<file path="config.mk">
export PLATFORM = asap7
export DESIGN_NAME = sy_uart_rx
export DESIGN_NICKNAME = d
export VERILOG_FILES = /design/src/rtl/sy_uart_pkg.sv /design/src/rtl/sy_sync_fifo.sv /design/src/rtl/sy_uart_rx.sv
export SDC_FILE = /design/constraint.sdc
export NUM_CORES = 1
export LEC_CHECK = 0
export ABC_AREA = 1
export BUFFER_PORTS_ARGS = -buffer_cell BUFx3_ASAP7_75t_R
export CAP_MARGIN = 20
export CORE_MARGIN = 2
export CORE_UTILIZATION = 55
export CORNER = TC
export DETAILED_ROUTE_END_ITERATION = 8
export GPL_TIMING_DRIVEN = 0
export HOLD_SLACK_MARGIN = 15.0
export PLACE_DENSITY = 0.78
export RECOVER_POWER = 100
export SLEW_MARGIN = 5
export SYNTH_ARGS = -nofsm -noshare
export SYNTH_HDL_FRONTEND = slang
export SYNTH_SLANG_ARGS = --single-unit
</file>
<file path="constraint.sdc">
# times in ps, capacitances in fF
create_clock -name clk_i -period 360 [get_ports clk_i]
set_input_delay 18 -clock clk_i [delete_from_list [all_inputs] [get_ports clk_i]]
set_output_delay 18 -clock clk_i [all_outputs]
set_load 5 [all_outputs]
</file>
<file path="src/rtl/sy_uart_pkg.sv">
// Shared definitions for the UART receive path.
//   UART_DATA_BITS : payload bits per frame (8N1 framing)
//   uart_state_e   : receiver FSM states
package sy_uart_pkg;

    localparam int UART_DATA_BITS = 8;

    typedef enum logic [2:0] {
        IDLE,
        START,
        DATA,
        STOP,
        WAIT_IDLE
    } uart_state_e;

endpackage

</file>
<file path="src/rtl/sy_sync_fifo.sv">
// Synchronous FIFO with a registered head word.
//   clk_i, rst_i        : clock, async active-low reset
//   push_i, data_i      : write request and data (ignored when full unless popping)
//   pop_i               : read request (ignored when empty)
//   data_o              : head entry (registered, 0 when empty)
//   full_o, empty_o     : registered status flags
//   count_o             : occupancy, 0..DEPTH
module sy_sync_fifo #(
    parameter int WIDTH = 8,
    parameter int DEPTH = 8,
    localparam int AW = $clog2(DEPTH),
    localparam int CW = AW + 1
) (
    input  logic             clk_i,
    input  logic             rst_i,
    input  logic             push_i,
    input  logic [WIDTH-1:0] data_i,
    input  logic             pop_i,
    output logic [WIDTH-1:0] data_o,
    output logic             full_o,
    output logic             empty_o,
    output logic [CW-1:0]    count_o
);

    logic [WIDTH-1:0] mem_q [DEPTH];
    logic [AW-1:0]    wr_ptr_q, wr_ptr_d, rd_ptr_q, rd_ptr_d;
    logic [CW-1:0]    count_q, count_d;
    logic [WIDTH-1:0] head_q, head_d;
    logic             empty_q, empty_d, full_q, full_d;
    logic             push_ok, pop_ok;

    always_comb begin
        pop_ok   = pop_i && !empty_q;
        // A full FIFO still takes a write when a slot frees in the same cycle.
        push_ok  = push_i && (!full_q || pop_ok);
        wr_ptr_d = wr_ptr_q + AW'(push_ok);
        rd_ptr_d = rd_ptr_q + AW'(pop_ok);
        count_d  = count_q + CW'(push_ok) - CW'(pop_ok);
        empty_d  = (count_d == '0);
        full_d   = (count_d == CW'(DEPTH));
        // Next head: the incoming word bypasses the array when it lands at the
        // new read pointer, since the array write only completes at this edge.
        if (empty_d) begin
            head_d = '0;
        end else if (push_ok && (wr_ptr_q == rd_ptr_d)) begin
            head_d = data_i;
        end else begin
            head_d = mem_q[rd_ptr_d];
        end
    end

    always_ff @(posedge clk_i) begin
        if (push_ok) begin
            mem_q[wr_ptr_q] <= data_i;
        end
    end

    always_ff @(posedge clk_i or negedge rst_i) begin
        if (!rst_i) begin
            wr_ptr_q <= '0;
            rd_ptr_q <= '0;
            count_q  <= '0;
            head_q   <= '0;
            empty_q  <= 1'b1;
            full_q   <= 1'b0;
        end else begin
            wr_ptr_q <= wr_ptr_d;
            rd_ptr_q <= rd_ptr_d;
            count_q  <= count_d;
            head_q   <= head_d;
            empty_q  <= empty_d;
            full_q   <= full_d;
        end
    end

    assign data_o  = head_q;
    assign full_o  = full_q;
    assign empty_o = empty_q;
    assign count_o = count_q;

endmodule

</file>
<file path="src/rtl/sy_uart_rx.sv">
// 8N1 UART receiver with byte buffer.
//   clk_i, rst_i    : clock, async active-low reset
//   rx_i            : asynchronous serial input, idle high
//   rx_data_o       : byte at buffer head
//   rx_valid_o      : buffer non-empty
//   rx_ready_i      : consumer accept; pop when valid && ready
//   frame_err_o     : one-cycle pulse on a low stop bit
//   overflow_o      : one-cycle pulse when a good byte is dropped (buffer full)
//   fifo_cnt_o      : buffer occupancy
module sy_uart_rx
    import sy_uart_pkg::*;
#(
    parameter int CLK_DIV    = 16,
    parameter int FIFO_DEPTH = 8
) (
    input  logic                        clk_i,
    input  logic                        rst_i,
    input  logic                        rx_i,
    output logic [7:0]                  rx_data_o,
    output logic                        rx_valid_o,
    input  logic                        rx_ready_i,
    output logic                        frame_err_o,
    output logic                        overflow_o,
    output logic [$clog2(FIFO_DEPTH):0] fifo_cnt_o
);

    localparam int CNT_W = $clog2(CLK_DIV);
    localparam int IDX_W = $clog2(UART_DATA_BITS);
    localparam logic [CNT_W-1:0] HALF_BIT = CNT_W'(CLK_DIV / 2 - 1);
    localparam logic [CNT_W-1:0] FULL_BIT = CNT_W'(CLK_DIV - 1);
    localparam logic [IDX_W-1:0] LAST_IDX = IDX_W'(UART_DATA_BITS - 1);

    uart_state_e               state_q, state_d;
    logic [CNT_W-1:0]          cnt_q, cnt_d;
    logic [IDX_W-1:0]          bit_idx_q, bit_idx_d;
    logic [UART_DATA_BITS-1:0] shift_q, shift_d;
    logic                      sync1_q, sync2_q;
    logic                      frame_err_q, frame_err_d;
    logic                      overflow_q, overflow_d;
    logic                      rx_s, cnt_zero, push, pop, fifo_full, fifo_empty;

    assign rx_s     = sync2_q;
    assign cnt_zero = (cnt_q == '0);
    assign pop      = rx_ready_i && !fifo_empty;

    always_comb begin
        state_d     = state_q;
        cnt_d       = cnt_q;
        bit_idx_d   = bit_idx_q;
        shift_d     = shift_q;
        push        = 1'b0;
        frame_err_d = 1'b0;
        case (state_q)
            IDLE: begin
                // Half-bit delay so every later sample lands mid-bit.
                if (!rx_s) begin
                    state_d = START;
                    cnt_d   = HALF_BIT;
                end
            end
            START: begin
                if (!cnt_zero) begin
                    cnt_d = cnt_q - 1'b1;
                end else if (rx_s) begin
                    state_d = IDLE;
                end else begin
                    state_d   = DATA;
                    cnt_d     = FULL_BIT;
                    bit_idx_d = '0;
                end
            end
            DATA: begin
                if (!cnt_zero) begin
                    cnt_d = cnt_q - 1'b1;
                end else begin
                    shift_d   = {rx_s, shift_q[UART_DATA_BITS-1:1]};
                    cnt_d     = FULL_BIT;
                    bit_idx_d = bit_idx_q + 1'b1;
                    if (bit_idx_q == LAST_IDX) begin
                        state_d = STOP;
                    end
                end
            end
            STOP: begin
                if (!cnt_zero) begin
                    cnt_d = cnt_q - 1'b1;
                end else if (rx_s) begin
                    push    = 1'b1;
                    state_d = IDLE;
                end else begin
                    frame_err_d = 1'b1;
                    state_d     = WAIT_IDLE;
                end
            end
            WAIT_IDLE: begin
                // Line held low (break): wait for it to return high before hunting.
                if (rx_s) begin
                    state_d = IDLE;
                end
            end
            default: state_d = IDLE;
        endcase
        overflow_d = push && fifo_full && !pop;
    end

    always_ff @(posedge clk_i or negedge rst_i) begin
        if (!rst_i) begin
            state_q     <= IDLE;
            cnt_q       <= '0;
            bit_idx_q   <= '0;
            shift_q     <= '0;
            sync1_q     <= 1'b1;
            sync2_q     <= 1'b1;
            frame_err_q <= 1'b0;
            overflow_q  <= 1'b0;
        end else begin
            state_q     <= state_d;
            cnt_q       <= cnt_d;
            bit_idx_q   <= bit_idx_d;
            shift_q     <= shift_d;
            sync1_q     <= rx_i;
            sync2_q     <= sync1_q;
            frame_err_q <= frame_err_d;
            overflow_q  <= overflow_d;
        end
    end

    sy_sync_fifo #(
        .WIDTH (UART_DATA_BITS),
        .DEPTH (FIFO_DEPTH)
    ) u_fifo (
        .clk_i   (clk_i),
        .rst_i   (rst_i),
        .push_i  (push),
        .data_i  (shift_q),
        .pop_i   (pop),
        .data_o  (rx_data_o),
        .full_o  (fifo_full),
        .empty_o (fifo_empty),
        .count_o (fifo_cnt_o)
    );

    assign rx_valid_o  = !fifo_empty;
    assign frame_err_o = frame_err_q;
    assign overflow_o  = overflow_q;

endmodule

</file>
<file path="asap7_excerpts/config.mk">
# Excerpt of asap7/config.mk
# A value set with ?= is a default, which the design's own settings replace.
export DONT_USE_CELLS          = *x1p*_ASAP7* *xp*_ASAP7*
export DONT_USE_CELLS          += SDF* ICG*
export PLACE_DENSITY ?= 0.60
export MIN_ROUTING_LAYER       ?= M2
export MIN_CLK_ROUTING_LAYER   ?= M4
export MAX_ROUTING_LAYER       ?= M7
</file>
<file path="asap7_excerpts/tech.lef">
# Excerpt of asap7/lef/asap7_tech_1x_201209.lef
LAYER M1
  TYPE ROUTING ;
  DIRECTION VERTICAL ;
  PITCH 0.036 ;
  WIDTH 0.018 ;
END M1
LAYER M2
  TYPE ROUTING ;
  DIRECTION HORIZONTAL ;
  WIDTH 0.018 ;
  PITCH 0.045 0.036 ;
END M2
LAYER M3
  TYPE ROUTING ;
  DIRECTION VERTICAL ;
  PITCH 0.036 ;
  WIDTH 0.018 ;
END M3
LAYER M4
  TYPE ROUTING ;
  DIRECTION HORIZONTAL ;
  PITCH 0.048 ;
  WIDTH 0.024 ;
END M4
LAYER M5
  TYPE ROUTING ;
  DIRECTION VERTICAL ;
  PITCH 0.048 ;
  WIDTH 0.024 ;
END M5
LAYER M6
  TYPE ROUTING ;
  DIRECTION HORIZONTAL ;
  PITCH 0.064 ;
  WIDTH 0.032 ;
END M6
LAYER M7
  TYPE ROUTING ;
  DIRECTION VERTICAL ;
  PITCH 0.064 ;
  WIDTH 0.032 ;
  TYPE ROUTING ;
  DIRECTION VERTICAL ;
END M7
# Excerpt of asap7/lef/asap7sc7p5t_28_R_1x_220121a.lef
SITE asap7sc7p5t
  CLASS CORE ;
  SIZE 0.054 BY 0.270 ;
END asap7sc7p5t
</file>
<file path="asap7_excerpts/setRC.tcl">
# Excerpt of asap7/setRC.tcl
# kohm/um and fF/um, for estimates until the routed wires are extracted.
set_layer_rc -layer M2 -resistance 4.62311E-02 -capacitance 1.84542E-01
set_layer_rc -layer M3 -resistance 3.63251E-02 -capacitance 1.53955E-01
set_layer_rc -layer M4 -resistance 2.03083E-02 -capacitance 1.89434E-01
set_layer_rc -layer M5 -resistance 1.93005E-02 -capacitance 1.71593E-01
set_layer_rc -layer M6 -resistance 1.18619E-02 -capacitance 1.76146E-01
set_layer_rc -layer M7 -resistance 1.25311E-02 -capacitance 1.47030E-01
set_wire_rc -signal -resistance 3.23151E-02 -capacitance 1.73323E-01
set_wire_rc -clock -resistance 5.13971E-02 -capacitance 1.44549E-01
</file>
<file path="asap7_excerpts/cells.lib">
/* An excerpt, not the whole library; the values are those that the flow read. It holds, for a
   selection of cell families, the type with the most total area after synthesis of run 1. It also
   covers part of the worst setup path after synthesis of run 1. Some of that path's arcs have their
   delay table, with only the index points near the path's slews and loads. Where several tables fit
   an arc's edges, the slowest sets its delay; tables that set no delay on this path are left out.
   The other tables are samples, cut to their first index points. All files have the units and
   conditions of the first. Everything else is left out. */
/* asap7/lib/NLDM/asap7sc7p5t_AO_RVT_TT_nldm_211120.lib.gz */
library (asap7sc7p5t_AO_RVT_TT_nldm_211120) {
  delay_model : table_lookup;
  capacitive_load_unit (1,ff);
  leakage_power_unit : "1pW";
  time_unit : "1ps";
  voltage_unit : "1V";
  nom_temperature : 25;
  nom_voltage : 0.7;
  operating_conditions (PVT_0P7V_25C) {
    process : 1;
    temperature : 25;
    voltage : 0.7;
  }
  lu_table_template (delay_template_7x7_x1) {
    variable_1 : input_net_transition;
    variable_2 : total_output_net_capacitance;
  }
  cell (AOI21x1_ASAP7_75t_R) {
    area : 0.11664;
    leakage_power () {
      value : 126.959;
    }
    pin (Y) {
      direction : output;
      function : "(!A1 * !B) + (!A2 * !B)";
      max_capacitance : 23.04;
      timing () {
        related_pin : "B";
        timing_sense : negative_unate;
        timing_type : combinational;
        when : "(A1 * !A2)";
        cell_fall (delay_template_7x7_x1) {
          index_1 ("10, 20, 40");
          index_2 ("0.36, 0.72");
          values ( \
            "7.20458, 8.33107", \
            "9.29622, 10.8268", \
            "12.1319, 14.1958" \
          );
        }
      }
    }
    pin (A1) {
      direction : input;
      capacitance : 1.11252;
      rise_capacitance : 1.09883;
      fall_capacitance : 1.11252;
    }
    pin (A2) {
      direction : input;
      capacitance : 0.963289;
      rise_capacitance : 0.963289;
      fall_capacitance : 0.962465;
    }
    pin (B) {
      direction : input;
      capacitance : 1.13437;
      rise_capacitance : 1.13437;
      fall_capacitance : 1.1324;
    }
  }
}
/* asap7/lib/NLDM/asap7sc7p5t_INVBUF_RVT_TT_nldm_220122.lib.gz */
library (asap7sc7p5t_INVBUF_RVT_TT_nldm_211120) {
  lu_table_template (delay_template_7x7_x1) {
    variable_1 : input_net_transition;
    variable_2 : total_output_net_capacitance;
  }
  cell (BUFx3_ASAP7_75t_R) {
    area : 0.08748;
    pin (Y) {
      direction : output;
      function : "A";
      max_capacitance : 92.16;
      timing () {
        related_pin : "A";
        timing_sense : positive_unate;
        timing_type : combinational;
        cell_fall (delay_template_7x7_x1) {
          index_1 ("10, 20, 40");
          index_2 ("11.52, 23.04");
          values ( \
            "30.9962, 43.6936", \
            "34.4761, 47.1618", \
            "41.1153, 53.6814" \
          );
        }
      }
    }
    pin (A) {
      direction : input;
      capacitance : 0.62959;
      rise_capacitance : 0.62959;
      fall_capacitance : 0.629566;
    }
  }
}
/* asap7/lib/NLDM/asap7sc7p5t_OA_RVT_TT_nldm_211120.lib.gz */
library (asap7sc7p5t_OA_RVT_TT_nldm_211120) {
  power_lut_template (power_template_7x7_x1) {
    variable_1 : input_transition_time;
    variable_2 : total_output_net_capacitance;
  }
  cell (OAI21x1_ASAP7_75t_R) {
    area : 0.11664;
    leakage_power () {
      value : 140.085;
    }
    pin (Y) {
      direction : output;
      function : "(!A1 * !A2) + (!B)";
      max_capacitance : 46.08;
      internal_power () {
        related_pin : "B";
        when : "(!A1 * A2)";
        rise_power (power_template_7x7_x1) {
          index_1 ("5, 10");
          index_2 ("0.72, 1.44, 2.88");
          values ( \
            "0.340016, 0.343668, 0.349536", \
            "0.330112, 0.336726, 0.33913" \
          );
        }
      }
    }
    pin (A1) {
      direction : input;
      capacitance : 1.1124;
      rise_capacitance : 1.1124;
      fall_capacitance : 1.09705;
    }
    pin (A2) {
      direction : input;
      capacitance : 0.952497;
      rise_capacitance : 0.952497;
      fall_capacitance : 0.952422;
    }
    pin (B) {
      direction : input;
      capacitance : 1.25069;
      rise_capacitance : 1.24855;
      fall_capacitance : 1.25069;
    }
  }
}
/* asap7/lib/NLDM/asap7sc7p5t_SEQ_RVT_TT_nldm_220123.lib */
library (asap7sc7p5t_SEQ_RVT_TT_nldm_220123) {
  lu_table_template (delay_template_7x7) {
    variable_1 : input_net_transition;
    variable_2 : total_output_net_capacitance;
  }
  power_lut_template (passive_power_template_7x1) {
    variable_1 : input_transition_time;
  }
  cell (DFFASRHQNx1_ASAP7_75t_R) {
    area : 0.37908;
    pin (QN) {
      direction : output;
      function : "IQN";
      max_capacitance : 46.08;
      timing () {
        related_pin : "CLK";
        timing_sense : non_unate;
        timing_type : rising_edge;
        cell_fall (delay_template_7x7) {
          index_1 ("5, 10, 20");
          index_2 ("5.76, 11.52");
          values ( \
            "80.6453, 102.26", \
            "82.3745, 103.994", \
            "85.7377, 107.359" \
          );
        }
      }
    }
    pin (CLK) {
      direction : input;
      capacitance : 0.462899;
      rise_capacitance : 0.462899;
      fall_capacitance : 0.461096;
    }
    pin (D) {
      direction : input;
      capacitance : 0.561679;
      rise_capacitance : 0.561679;
      fall_capacitance : 0.558755;
    }
    pin (RESETN) {
      direction : input;
      capacitance : 0.73979;
      rise_capacitance : 0.73979;
      fall_capacitance : 0.737324;
    }
    pin (SETN) {
      direction : input;
      capacitance : 1.07945;
      rise_capacitance : 1.07724;
      fall_capacitance : 1.07945;
    }
    ff (IQN,IQNN) {
      clear : "!SETN";
      clocked_on : "CLK";
      next_state : "!D";
      preset : "!RESETN";
    }
  }
  cell (DFFHQNx1_ASAP7_75t_R) {
    area : 0.2916;
    leakage_power () {
      value : 229.737;
    }
    pin (QN) {
      direction : output;
      function : "IQN";
      max_capacitance : 46.08;
    }
    pin (CLK) {
      direction : input;
      capacitance : 0.474736;
      rise_capacitance : 0.474467;
      fall_capacitance : 0.474736;
      internal_power () {
        when : "(!D * !QN)";
        fall_power (passive_power_template_7x1) {
          index_1 ("5, 10, 20");
          values ( \
            "0.573837, 0.570405, 0.564506" \
          );
        }
      }
    }
    pin (D) {
      direction : input;
      capacitance : 0.558822;
      rise_capacitance : 0.558822;
      fall_capacitance : 0.555706;
    }
    ff (IQN,IQNN) {
      clocked_on : "CLK";
      next_state : "!D";
    }
  }
}
/* asap7/lib/NLDM/asap7sc7p5t_SIMPLE_RVT_TT_nldm_211120.lib.gz */
library (asap7sc7p5t_SIMPLE_RVT_TT_nldm_211120) {
  lu_table_template (delay_template_7x7_x1) {
    variable_1 : input_net_transition;
    variable_2 : total_output_net_capacitance;
  }
  cell (FAx1_ASAP7_75t_R) {
    area : 0.20412;
    pin (CON) {
      direction : output;
      function : "(!A * !B) + (!A * !CI) + (!B * !CI)";
      max_capacitance : 46.08;
    }
    pin (SN) {
      direction : output;
      function : "(A * B * !CI) + (A * !B * CI) + (!A * B * CI) + (!A * !B * !CI)";
      max_capacitance : 46.08;
      timing () {
        related_pin : "CI";
        timing_sense : positive_unate;
        timing_type : combinational;
        when : "(A * !B)";
        cell_rise (delay_template_7x7_x1) {
          index_1 ("10, 20, 40");
          index_2 ("1.44, 2.88, 5.76");
          values ( \
            "48.6914, 74.2647, 125.187", \
            "51.8091, 77.2825, 128.524", \
            "57.8318, 83.7153, 134.337" \
          );
        }
      }
    }
    pin (A) {
      direction : input;
      capacitance : 1.82696;
      rise_capacitance : 1.82329;
      fall_capacitance : 1.82696;
    }
    pin (B) {
      direction : input;
      capacitance : 1.99671;
      rise_capacitance : 1.99586;
      fall_capacitance : 1.99671;
    }
    pin (CI) {
      direction : input;
      capacitance : 1.49446;
      rise_capacitance : 1.4923;
      fall_capacitance : 1.49446;
    }
  }
  cell (NAND2x1_ASAP7_75t_R) {
    area : 0.08748;
    leakage_power () {
      value : 91.2355;
    }
    pin (Y) {
      direction : output;
      function : "(!A) + (!B)";
      max_capacitance : 46.08;
      timing () {
        related_pin : "A";
        timing_sense : negative_unate;
        timing_type : combinational;
        cell_rise (delay_template_7x7_x1) {
          index_1 ("10, 20, 40");
          index_2 ("1.44, 2.88");
          values ( \
            "15.154, 20.9162", \
            "18.7545, 24.5881", \
            "25.3203, 32.1452" \
          );
        }
      }
    }
    pin (A) {
      direction : input;
      capacitance : 0.990183;
      rise_capacitance : 0.990183;
      fall_capacitance : 0.953971;
    }
    pin (B) {
      direction : input;
      capacitance : 0.990331;
      rise_capacitance : 0.988843;
      fall_capacitance : 0.990331;
    }
  }
  cell (NOR2x1_ASAP7_75t_R) {
    area : 0.08748;
    pin (Y) {
      direction : output;
      function : "(!A * !B)";
      max_capacitance : 46.08;
      timing () {
        related_pin : "B";
        timing_sense : negative_unate;
        timing_type : combinational;
        cell_rise (delay_template_7x7_x1) {
          index_1 ("20, 40");
          index_2 ("2.88, 5.76");
          values ( \
            "21.623, 32.8967", \
            "27.8606, 39.4473" \
          );
        }
      }
    }
    pin (A) {
      direction : input;
      capacitance : 1.00136;
      rise_capacitance : 0.963743;
      fall_capacitance : 1.00136;
    }
    pin (B) {
      direction : input;
      capacitance : 1.01718;
      rise_capacitance : 1.01718;
      fall_capacitance : 1.01471;
    }
  }
  cell (NOR3x1_ASAP7_75t_R) {
    area : 0.16038;
    leakage_power () {
      value : 93.686;
    }
    pin (Y) {
      direction : output;
      function : "(!A * !B * !C)";
      max_capacitance : 46.08;
    }
    pin (A) {
      direction : input;
      capacitance : 1.31584;
      rise_capacitance : 1.31584;
      fall_capacitance : 1.31276;
    }
    pin (B) {
      direction : input;
      capacitance : 1.27821;
      rise_capacitance : 1.22697;
      fall_capacitance : 1.27821;
    }
    pin (C) {
      direction : input;
      capacitance : 1.2352;
      rise_capacitance : 1.17855;
      fall_capacitance : 1.2352;
    }
  }
}
</file>
# The excerpt's cells in the synthesized netlist of run 1
# synth_cells_by_type
cell_type	n	area_um2
DFFHQNx1	64	18.662
DFFASRHQNx1	42	15.921
OAI21x1	87	10.148
NAND2x1	91	7.961
AOI21x1	61	7.115
NOR3x1	34	5.453
NOR2x1	39	3.412
BUFx3	13	1.137
FAx1	1	0.204
types not in the excerpt (22)	170	15.644
all cells	602	85.658

# Cell delays on the worst setup path before layout of run 1
# OpenSTA, ideal clock, no wires.
# synth_launch
path_type	register to register
launch_clock_arrival_ps	0.0
# synth_arcs
cell_type	pins	edge_in_out	in_slew_ps	load_cap_fF	cell_delay_ps
DFFASRHQNx1	CLK->QN	rise->fall	0.0	9.17	91.7
NAND2x2	A->Y	fall->rise	77.4	5.45	42.1
INVx1	A->Y	rise->fall	46.4	2.01	21.6
NOR2x1	B->Y	fall->rise	24.0	4.14	27.8
NOR3x2	C->Y	rise->fall	41.5	5.86	32.4
NAND2x1	B->Y	fall->rise	35.7	2.51	26.5
FAx1	CI->SN	rise->rise	31.1	1.53	56.7
NOR2x1	A->Y	rise->fall	61.3	0.95	22.9
NAND2x1	A->Y	fall->rise	23.0	1.75	21.1
AOI21x1	B->Y	rise->fall	24.6	0.63	11.2
BUFx3	A->Y	fall->fall	12.4	16.01	36.8
NOR2x2	A->Y	fall->rise	39.9	0.56	14.1
# synth_path_end
t_arrival_ps	404.9
required_ps	338.9
slack_ps	-66.1

==> out/metrics.yaml, run 1 <==
finalSetupTns_ps: 0
grt_pass1_wl_um: 2510
ys_types: 31
synth_top_area_share_pct: 21.8
clockBufferDepth: 2
dp_cells: 751
period_needed_ps: 358
dp_hpwl_um: 1140
max_freq_mhz: 2790
die_w_um: 16.5
grt_pass1_vias: 5108
m3_usage_pct: 15.1
m3_length_um: 805
clock_latency_ps: 68
ys_ff_latch: 106
syn_area_sq_um: 85.7
clock_power_share_pct: 13.4
ys_async_sr_fraction_pct: 39.6
p_seq_share_pct: 28.0
grt.m4_usage_pct: 1.94
leakage_nw: 77.4
port-buffer-count: 18
yosysSeqAreaShare_pct: 40.4
relSlewSlack_pct: 36.4
synth_ff_type: "DFFHQNx1"
intPower_w: 0.000780
cts_sinks: 106
diodes: 0
clock_skew_ps: 5.39
dieArea_sq_um: 272
synthCells: 602
critPathRequiredTime_ps: 412
drc: 0
switching_share_pct: 47.2
vias: 5428
boundaryPins: 19
syn2layout_area_growth_pct: 12.8
wl_m4_um: 130
drt-m2-wl_um: 583
crit_chain: "NAND2x2 > BUFx6f > XOR2x2 > INVx2 > NAND2x2 > FAx1 > BUFx3 > NOR2x1 > NAND2x1 > AOI21x1 > BUFx6f > NOR2x2"
busiest_layer: "M2"
gp_congestion: 0.607
nets: 707
cp_slowest_cell: "DFFASRHQNx1"
start_kind: "register"
drive_gt1_share_pct: 22.3
p_comb_share_pct: 58.7
root_buffer: "BUFx4"
p_switching_w: 0.000696
core-area_sq_um: 151
power_density_nw_per_um2: 15300
path_clk_slew_ps: 30
m2_usage_pct: 16.6
drt_first_pass_iters: 4
ant_nets: 0
post_drt_wl_per_cell_um: 1.94
cts_tree: "done"
start_util_pct: 56.8
die_y_um: 16.5
synth_most_common_cell: "NAND2x1"
max_slew.worst_pin.slew_ps: 204
htreeDepth: 3
vdd_drop_max_mv: 5.49
crit_arrival_ps: 410
cts_buffers: 9
ys_top_cells_by_area: "DFFHQNx1 22%, DFFASRHQNx1 19%, OAI21x1 12%"
drv_slew: 0
grt_max_degree: 43
fin_cells: 797
worstHoldPathType: "input pin to async pin"
total_power_w: 0.00148
fin_ws_ps: 1.92
grt_util_all_layers_pct: 7.28
synth_top_area_cell: "DFFHQNx1"
grt_overflow: 0
via_per_inst: 6.81
place_ws_ps: -43.7
hold_viol: 0
critical_path.max_stage_delay_ps: 72
rows: 45
drt_iter0_markers: 117
ys_warn_count: 1
setup_viol: 0
reg2reg_depth: 12
path_class: "register to register"
syn-mean-instance-area_sq_um: 0.142
crit_path_max_fanout: 5
fin_crit_sh_pct: 99.5
drv_cap: 0
ys_top_cells_by_count: "91 x NAND2x1, 87 x OAI21x1, 64 x DFFHQNx1, 61 x AOI21x1, 50 x INVx1"
status: "finished clean"
rsz0062_at_grt: "yes"
end_kind: "register"
drt_wl_total_um: 1550
[per-stage QoR]
step / util (%) / area [sq um] / hold WS [ps]
after floorplan: - / 87.6 / -8.67
after global placement: 60.9 / 91.8 / 22.2
after detailed placement: 60.9 / 91.8 / 22.2
after CTS: 63.4 / 95.6 / 18.8
after global routing: 64.0 / 96.7 / 20.7
final: 64.0 / 96.7 / 19.1
[sequential cells by signal (all words and copies together), names as in the netlist]
| register | flops |
|---|---|
| u_fifo.mem_q | 64 |
| shift_q | 8 |
| u_fifo.data_o | 8 |
| cnt_q | 4 |
| u_fifo.count_o | 4 |
| bit_idx_q | 3 |
| state_q | 3 |
| u_fifo.rd_ptr_q | 3 |
| u_fifo.wr_ptr_q | 3 |
| frame_err_o | 1 |
| overflow_o | 1 |
| rx_s | 1 |
| sync1_q | 1 |
| u_fifo.empty_o | 1 |
| u_fifo.full_o | 1 |
[final timing paths]
check,from,to,slack [ps]
worst min register to register,sync1_q,rx_s,47
worst max register to register,u_fifo.empty_o,u_fifo.data_o[6],2
min in group clk_i,rx_ready_i,overflow_o,23
max in group asynchronous,rst_i,u_fifo.empty_o,238
worst min-delay path,rst_i,cnt_q[0],19
worst max-delay path,u_fifo.empty_o,u_fifo.data_o[6],2
[kinds of logic after synthesis]
group / Yosys count / synth area share (%)
AO/OA/AOI/OAI: 179 / 23.6
XOR/XNOR: 12 / 2.26
adder cells (fa/ha/maj): 1 / 0.238
buffers and inverters: 91 / 6.50
flip-flops: 106 / 40.4
other: 1 / 0.0511
AND/OR/NAND/NOR: 212 / 26.9
[per-layer routing]
layer,share of wire (%),up-vias
M1,-,2112
M2,38,2971
M3,52,301
M4,8.4,44
M5,2.0,0
M6,0,0
M7,0,-
[power by group through the flow]
stage          sequential (W)  clock, W  combinational, W
2_1_floorplan        0.000424         0          0.000723
3_3_place_gp         0.000425         0          0.000836
3_5_place_dp         0.000426         0          0.000843
4_1_cts              0.000413  0.000199          0.000865
5_1_grt              0.000415  0.000209          0.000907
6_report             0.000413  0.000197          0.000866
[repair_timing]
action	CTS	global route
setup buffers	10	11
gates cloned	1	0
hold buffers	8	0
hold endpoints to repair	43	0
pin swaps	8	2
resized for setup	6	6
setup endpoints to repair	21	34
[layout make-up]
cell class	count	area, sq um
fill	742	54.3
multi-input combinational	404	46.0
sequential	106	34.6
timing repair buffer	48	4.02
buffer	39	3.41
tap	90	2.62
inverter	52	2.36
tie	42	1.84
clock buffer	13	1.55
clock inverter	3	0.248
[cell usage in the layout, fill, tap and decap left out, types with 2 or more instances in the layout]
cell type,n
AND2x2,4
AND3x1,10
AO21x1,17
AOI21x1,61
BUFx2,44
BUFx3,33
BUFx4,10
BUFx4f,5
BUFx6f,5
BUFx8,2
DFFASRHQNx1,42
DFFHQNx1,64
INVx1,48
INVx2,2
INVx3,4
NAND2x1,89
NAND2x2,8
NAND3x1,11
NOR2x1,37
NOR2x2,12
NOR3x1,33
NOR3x2,2
OA21x2,12
OAI21x1,87
OR3x1,2
TIEHIx1,42
XNOR2x2,2
XOR2x2,9
[worst max-delay path: cells and delay by family (launching register included)]
family | cells | cell delay, ps
compound gates | 1 | 18
xor+xnor | 1 | 39
simple gates | 5 | 78
buf+inv | 4 | 89
fa+ha+maj | 1 | 42
flops | 1 | 72
Power figures use the tool's default switching activity.
==> inputs of run 2 (changes only) <==
--- a/config.mk
+++ b/config.mk
@@ -14,7 +14,7 @@
 export DETAILED_ROUTE_END_ITERATION = 8
 export GPL_TIMING_DRIVEN = 0
 export HOLD_SLACK_MARGIN = 15.0
-export PLACE_DENSITY = 0.78
+export PLACE_DENSITY = 0.75
 export RECOVER_POWER = 100
 export SLEW_MARGIN = 5
 export SYNTH_ARGS = -nofsm -noshare
==> constraint.sdc (replaced) <==
# times in ps, capacitances in fF
create_clock -name clk_i -period 440 [get_ports clk_i]
set_input_delay 22 -clock clk_i [delete_from_list [all_inputs] [get_ports clk_i]]
set_output_delay 22 -clock clk_i [all_outputs]
set_load 5 [all_outputs]
==> run 2 against run 1 <==
Net effect:
- sequential cell count is the same
- sequential power shrank 18%
- critical path depth is the same
- largest cell class unchanged
- combinational power shrank 21%
- global-route usage shrank 0.20 points
- routed wire length shrank 3.0%
- critical path type unchanged
- largest power group unchanged
- first-iteration DRC count is the same
- via count shrank 3.8%
- clock-buffer cell count shrank 1
- fmax shrank 14%
- register-to-register slack gained 22 ps
==> out/metrics.yaml, run 2 (synthesized netlist as in run 1, its figures left out) <==
total_power_w: 0.00119  # was 0.00148 W
drc: 0  # unchanged
status: "finished clean"  # unchanged
via_per_inst: 6.73  # was 6.81
clock_power_share_pct: 14.4  # was 13.4%
start_util_pct: 56.8  # unchanged
period_needed_ps: 416  # was 358 ps
grt_pass1_wl_um: 2420  # was 2510 um
drt_iter0_markers: 117  # unchanged
end_kind: "register"  # unchanged
drive_gt1_share_pct: 18.5  # was 22.3%
rows: 45  # unchanged
ant_nets: 0  # unchanged
m2_usage_pct: 15.9  # was 16.6%
power_density_nw_per_um2: 12700  # was 15300 nW/um^2
vias: 5222  # was 5428
boundaryPins: 19  # unchanged
die_w_um: 16.5  # unchanged
fin_crit_sh_pct: 94.6  # was 99.5%
m3_usage_pct: 14.5  # was 15.1%
intPower_w: 0.000628  # was 0.000780 W
largest-register: "u_fifo.mem_q"  # unchanged
die_y_um: 16.5  # unchanged
start_kind: "register"  # unchanged
hold_viol: 0  # unchanged
hold_depth: 6
path_clk_slew_ps: 30  # about the same
worstHoldPathType: "input pin to register"  # was input pin to async pin
busiest_layer: "M2"  # unchanged
vdd_drop_max_mv: 2.94  # was 5.49 mV
drt_first_pass_iters: 4  # unchanged
final_common_cell: "NAND2x1"  # unchanged
clock_latency_ps: 68  # about the same
clockBufferDepth: 2  # unchanged
reg2reg_depth: 12  # unchanged
max_slew.worst_pin.slew_ps: 195  # was 204 ps
drt_wl_total_um: 1500  # was 1550 um
nets: 686  # was 707
cts_sinks: 106  # unchanged
grt_max_degree: 43  # unchanged
fin_cells: 776  # was 797
leakage_nw: 71.4  # was 77.4 nW
crit_path_max_fanout: 9  # was 5
post_drt_wl_per_cell_um: 1.94  # about the same
dieArea_sq_um: 272  # unchanged
layout_common_cells: "92 x NAND2x1, 87 x OAI21x1, 64 x DFFHQNx1"  # was 89 x NAND2x1, 87 x OAI21x1, 64 x DFFHQNx1
p_switching_w: 0.000560  # was 0.000696 W
clock_skew_ps: 4.93  # was 5.39 ps
max_freq_mhz: 2400  # was 2790 MHz
largest_reg_flops: 64  # unchanged
p_seq_share_pct: 28.4  # was 28.0%
drv_slew: 0  # unchanged
switching_share_pct: 47.1  # was 47.2%
drv_cap: 0  # unchanged
finalSetupTns_ps: 0  # unchanged
p_comb_share_pct: 57.3  # was 58.7%
holdWs_ps: 31.7  # was 19.1 ps
diodes: 0  # unchanged
cts_buffers: 9  # unchanged
dp_cells: 751  # unchanged
grt_util_all_layers_pct: 7.08  # was 7.28%
syn2layout_area_growth_pct: 9.33  # was 12.8%
cts_tree: "done"  # unchanged
crit_arrival_ps: 467  # was 410 ps
dp_hpwl_um: 1120  # was 1140 um
path_class: "register to register"  # unchanged
gp_congestion: 0.613  # was 0.607
rsz0062_at_grt: "no"  # was yes
critPathRequiredTime_ps: 491  # was 412 ps
fillers: 785  # was 742
port-buffer-count: 18  # unchanged
core-area_sq_um: 151  # unchanged
setup_viol: 0  # unchanged
grt_overflow: 0  # unchanged
grt.m4_usage_pct: 2.26  # was 1.94%
relSlewSlack_pct: 39.0  # was 36.4%
htreeDepth: 3  # unchanged
root_buffer: "BUFx4"  # unchanged
grt_pass1_vias: 4881  # was 5108
[run 2: cell count changes in the layout (fill, tap and decap cells not counted), sizes merged]
| cell | delta |
|---|---|
| INV | +1 |
| BUF | -22 |
[run 2: worst paths after layout]
check / end / from / slack, ps
max in group asynchronous: u_fifo.empty_o / rst_i / 316
max reg2reg: u_fifo.data_o[1] / state_q[2] / 24
min: u_fifo.count_o[1] / rx_ready_i / 32
max: u_fifo.data_o[1] / state_q[2] / 24
min reg2reg: rx_s / sync1_q / 47
min in group asynchronous: cnt_q[1] / rst_i / 32
[run 2: per-stage QoR]
stage / cell area [sq um] / setup WS (ps) / utilization, %
detailed placement: 91.6 / 8.45 / 60.7
floorplan: 87.5 / 13.9 / -
global route: 93.6 / 6.18 / 62.1
CTS: 94.1 / 4.68 / 62.4
finish: 93.6 / 23.9 / 62.1
global placement: 91.6 / 13.3 / 60.7
[run 2: routing by layer]
metal	vias to the layer above	routed length [um]
M1	2072	-
M2	2909	587
M6	0	0
M4	38	115
M7	-	0
M3	203	773
M5	0	28
[run 2: what timing repair did]
action	CTS	global route
gates resized for setup	0	1
hold buffers	7	1
hold endpoints to repair	43	6
setup endpoints to repair	0	8
setup buffers	0	1
[run 2: worst max-delay path: stages (launching register included)]
cell and delay, ps:
DFFASRHQNx1 60, BUFx3 29, INVx3 13, NOR3x1 29, NAND2x2 29, NOR3x2 26
NAND2x1 30, FAx1 62, NOR2x1 26, NAND2x1 23, AOI21x1 12, BUFx3 36
NOR2x2 15
[run 2: layout make-up]
class / instances / area [sq um] / share of cell area [%]
clock inverter: 4 / 0.277 / 0.296
buffer: 39 / 2.92 / 3.11
clock buffer: 12 / 1.68 / 1.79
timing repair buffer: 27 / 2.00 / 2.13
tie: 42 / 1.84 / 1.96
inverter: 52 / 2.33 / 2.49
sequential: 106 / 34.6 / 36.9
tap: 90 / 2.62 / 2.80
multi-input combinational: 404 / 45.4 / 48.5
[run 2: power groups by stage]
| stage | logic, W | clock network, W | registers (W) |
|---|---|---|---|
| after floorplan | 0.000589 | 0 | 0.000347 |
| after global placement | 0.000682 | 0 | 0.000348 |
| after detailed placement | 0.000686 | 0 | 0.000348 |
| after CTS | 0.000689 | 0.000173 | 0.000338 |
| after global routing | 0.000712 | 0.000181 | 0.000339 |
| final | 0.000681 | 0.000171 | 0.000337 |
==> inputs of run 3 (changes only) <==
--- a/config.mk
+++ b/config.mk
@@ -8,13 +8,15 @@
 export ABC_AREA = 1
 export BUFFER_PORTS_ARGS = -buffer_cell BUFx3_ASAP7_75t_R
 export CAP_MARGIN = 20
+export CELL_PAD_IN_SITES_DETAIL_PLACEMENT = 1
+export CELL_PAD_IN_SITES_GLOBAL_PLACEMENT = 1
 export CORE_MARGIN = 2
 export CORE_UTILIZATION = 55
 export CORNER = TC
 export DETAILED_ROUTE_END_ITERATION = 8
 export GPL_TIMING_DRIVEN = 0
 export HOLD_SLACK_MARGIN = 15.0
-export PLACE_DENSITY = 0.75
+export PLACE_DENSITY = 0.88
 export RECOVER_POWER = 100
 export SLEW_MARGIN = 5
 export SYNTH_ARGS = -nofsm -noshare
==> run 3 against run 2 <==
Net effect:
- critical path depth is 1 lower
- utilization is 0.11 points lower
- total power is 0.62% lower
- fmax is 2.0% lower
- sequential share of layout area is 0.063 points higher
- cell area is 0.17% lower
- worst setup slack worse by 8.7 ps
- sequential cell count stayed put
- critical endpoint is now u_fifo.data_o[3]
- largest cell class unchanged
- largest power group unchanged
==> out/metrics.yaml, run 3 (synthesized netlist as in run 1, its figures left out) <==
status: "finished clean"  # unchanged
ant_nets: 0  # unchanged
grt_util_all_layers_pct: 7.87  # was 7.08%
root_buffer: "BUFx4"  # unchanged
grt_overflow: 0  # unchanged
syn2layout_area_growth_pct: 9.14  # was 9.33%
die_y_um: 16.5  # unchanged
holdWs_ps: 17.5  # was 31.7 ps
clock_skew_ps: 5.21  # was 4.93 ps
start_util_pct: 56.8  # unchanged
power_density_nw_per_um2: 12600  # was 12700 nW/um^2
p_seq_share_pct: 28.6  # was 28.4%
critPathRequiredTime_ps: 490  # was 491 ps
postLayoutCoreUtil_pct: 62.0  # was 62.1%
largest_reg_flops: 64  # unchanged
path_clk_slew_ps: 29  # was 30 ps
switching_share_pct: 47.8  # was 47.1%
boundaryPins: 19  # unchanged
layout_common_cells: "91 x NAND2x1, 87 x OAI21x1, 64 x DFFHQNx1"  # was 92 x NAND2x1, 87 x OAI21x1, 64 x DFFHQNx1
crit_arrival_ps: 474  # was 467 ps
intPower_w: 0.000616  # was 0.000628 W
critical_path.max_stage_delay_ps: 79  # was 62 ps
finalSetupTns_ps: 0  # unchanged
hold_viol: 0  # unchanged
drt_wl_total_um: 1690  # was 1500 um
max_freq_mhz: 2350  # was 2400 MHz
fin_crit_sh_pct: 96.6  # was 94.6%
cp_slowest_cell: "DFFASRHQNx1"  # was FAx1
reg2reg_depth: 11  # was 12
port-buffer-count: 18  # unchanged
grt_pass1_vias: 5219  # was 4881
drv_cap: 0  # unchanged
setup_viol: 0  # unchanged
leakage_nw: 71.2  # was 71.4 nW
crit_path_max_fanout: 9  # unchanged
cp.depth: 11  # was 12
clock_power_share_pct: 12.7  # was 14.4%
htreeDepth: 3  # unchanged
place_area_sq_um: 91.6  # unchanged
end_kind: "register"  # unchanged
final_common_cell: "NAND2x1"  # unchanged
rows: 45  # unchanged
cts_tree: "done"  # unchanged
p_comb_share_pct: 58.7  # was 57.3%
post_drt_wl_per_cell_um: 2.17  # was 1.94 um
grt_max_degree: 43  # unchanged
drv_slew: 0  # unchanged
drive_gt1_share_pct: 18.8  # was 18.5%
drt_first_pass_iters: 2  # was 4
dp_hpwl_um: 1260  # was 1120 um
cts_sinks: 106  # unchanged
drc: 0  # unchanged
clock_latency_ps: 68  # about the same
grt_pass1_wl_um: 2690  # was 2420 um
path_class: "register to register"  # unchanged
vdd_drop_max_mv: 4.18  # was 2.94 mV
crit_chain: "NAND2x2 > INVx1 > NOR2x1 > NOR3x2 > NAND2x1 > FAx1 > NOR2x1 > NAND2x1 > AOI21x1 > BUFx3 > NOR2x2"  # was BUFx3 > INVx3 > NOR3x1 > NAND2x2 > NOR3x2 > NAND2x1 > FAx1 > NOR2x1 > NAND2x1 > AOI21x1 > BUFx3 > NOR2x2
diodes: 0  # unchanged
dieArea_sq_um: 272  # unchanged
relSlewSlack_pct: 41.0  # was 39.0%
core-area_sq_um: 151  # unchanged
cts_buffers: 9  # unchanged
via_per_inst: 6.99  # was 6.73
worstHoldPathType: "input pin to async pin"  # was input pin to register
p_switching_w: 0.000565  # was 0.000560 W
drt_iter0_markers: 87  # was 117
die_w_um: 16.5  # unchanged
design_area_sq_um: 93.5  # was 93.6 sq um
crit_buf_inv: 2  # was 3
largest-register: "u_fifo.mem_q"  # unchanged
clockBufferDepth: 2  # unchanged
crit_family: "simple AND/OR/NAND/NOR gates"  # unchanged
start_kind: "register"  # unchanged
max_slew.worst_pin.slew_ps: 189  # was 195 ps
nets: 687  # was 686
gp_congestion: 0.577  # was 0.613
period_needed_ps: 425  # was 416 ps
vias: 5427  # was 5222
## run 3: stage by stage
| stage | instances | total power (W) | worst slack (ps) |
|---|---|---|---|
| 3_5_place_dp | 751 | 0.00104 | 8.78 |
| 4_1_cts | 772 | 0.00119 | 4.77 |
| 3_3_place_gp | 751 | 0.00103 | 15.6 |
| 6_report | 776 | 0.00118 | 15.2 |
| 5_1_grt | 776 | 0.00123 | -3.10 |
| 2_1_floorplan | 643 | 0.000936 | 13.9 |
## run 3: final timing paths
check	start	endpoint	slack, ps
setup / recovery	u_fifo.empty_o	u_fifo.data_o[3]	15
hold / removal	rst_i	cnt_q[1]	18
setup reg to reg	u_fifo.empty_o	u_fifo.data_o[3]	15
hold reg to reg	sync1_q	rx_s	51
max in group asynchronous	rst_i	u_fifo.empty_o	336
min in group clk_i	rx_ready_i	u_fifo.count_o[0]	35
## run 3: layout make-up
type,count,area [sq um]
clock inverters,2,0.146
repair buffers,28,2.16
flip-flops and latches,106,34.6
inverters,52,2.33
tie cells,42,1.84
well taps,90,2.62
multi-input cells,404,45.5
clock buffers,13,1.43
fillers,1108,57.4
plain buffers,39,2.92
## run 3: repair_timing
item,in CTS,in global routing
setup buffers,0,3
hold endpoints to repair,43,1
hold buffers,6,1
gates resized for setup,0,1
endpoints found under the setup margin,0,8
## run 3: worst register-to-register path: cells and delay by family (launching register included)
kind / cells / stage delay, ps
compound gates: 1 / 12
fa+ha+maj: 1 / 62
buf+inv: 2 / 57
flops: 1 / 79
simple gates: 7 / 197
## run 3: metal layers
layer	wire length [um]	GRT usage [%]	up-vias
M1	-	-	2073
M2	649	17.5	3110
M3	908	17.2	211
M4	101	1.34	33
M5	27	1.77	0
M6	0	0	0
M7	0	0	-
## run 3: power by group through the flow
stage,sequential (W),clock [W],combinational (W)
4_1_cts,0.000338,0.000152,0.000695
6_report,0.000338,0.000150,0.000693
3_5_place_dp,0.000349,0,0.000692
5_1_grt,0.000340,0.000160,0.000726
3_3_place_gp,0.000348,0,0.000684
2_1_floorplan,0.000347,0,0.000589
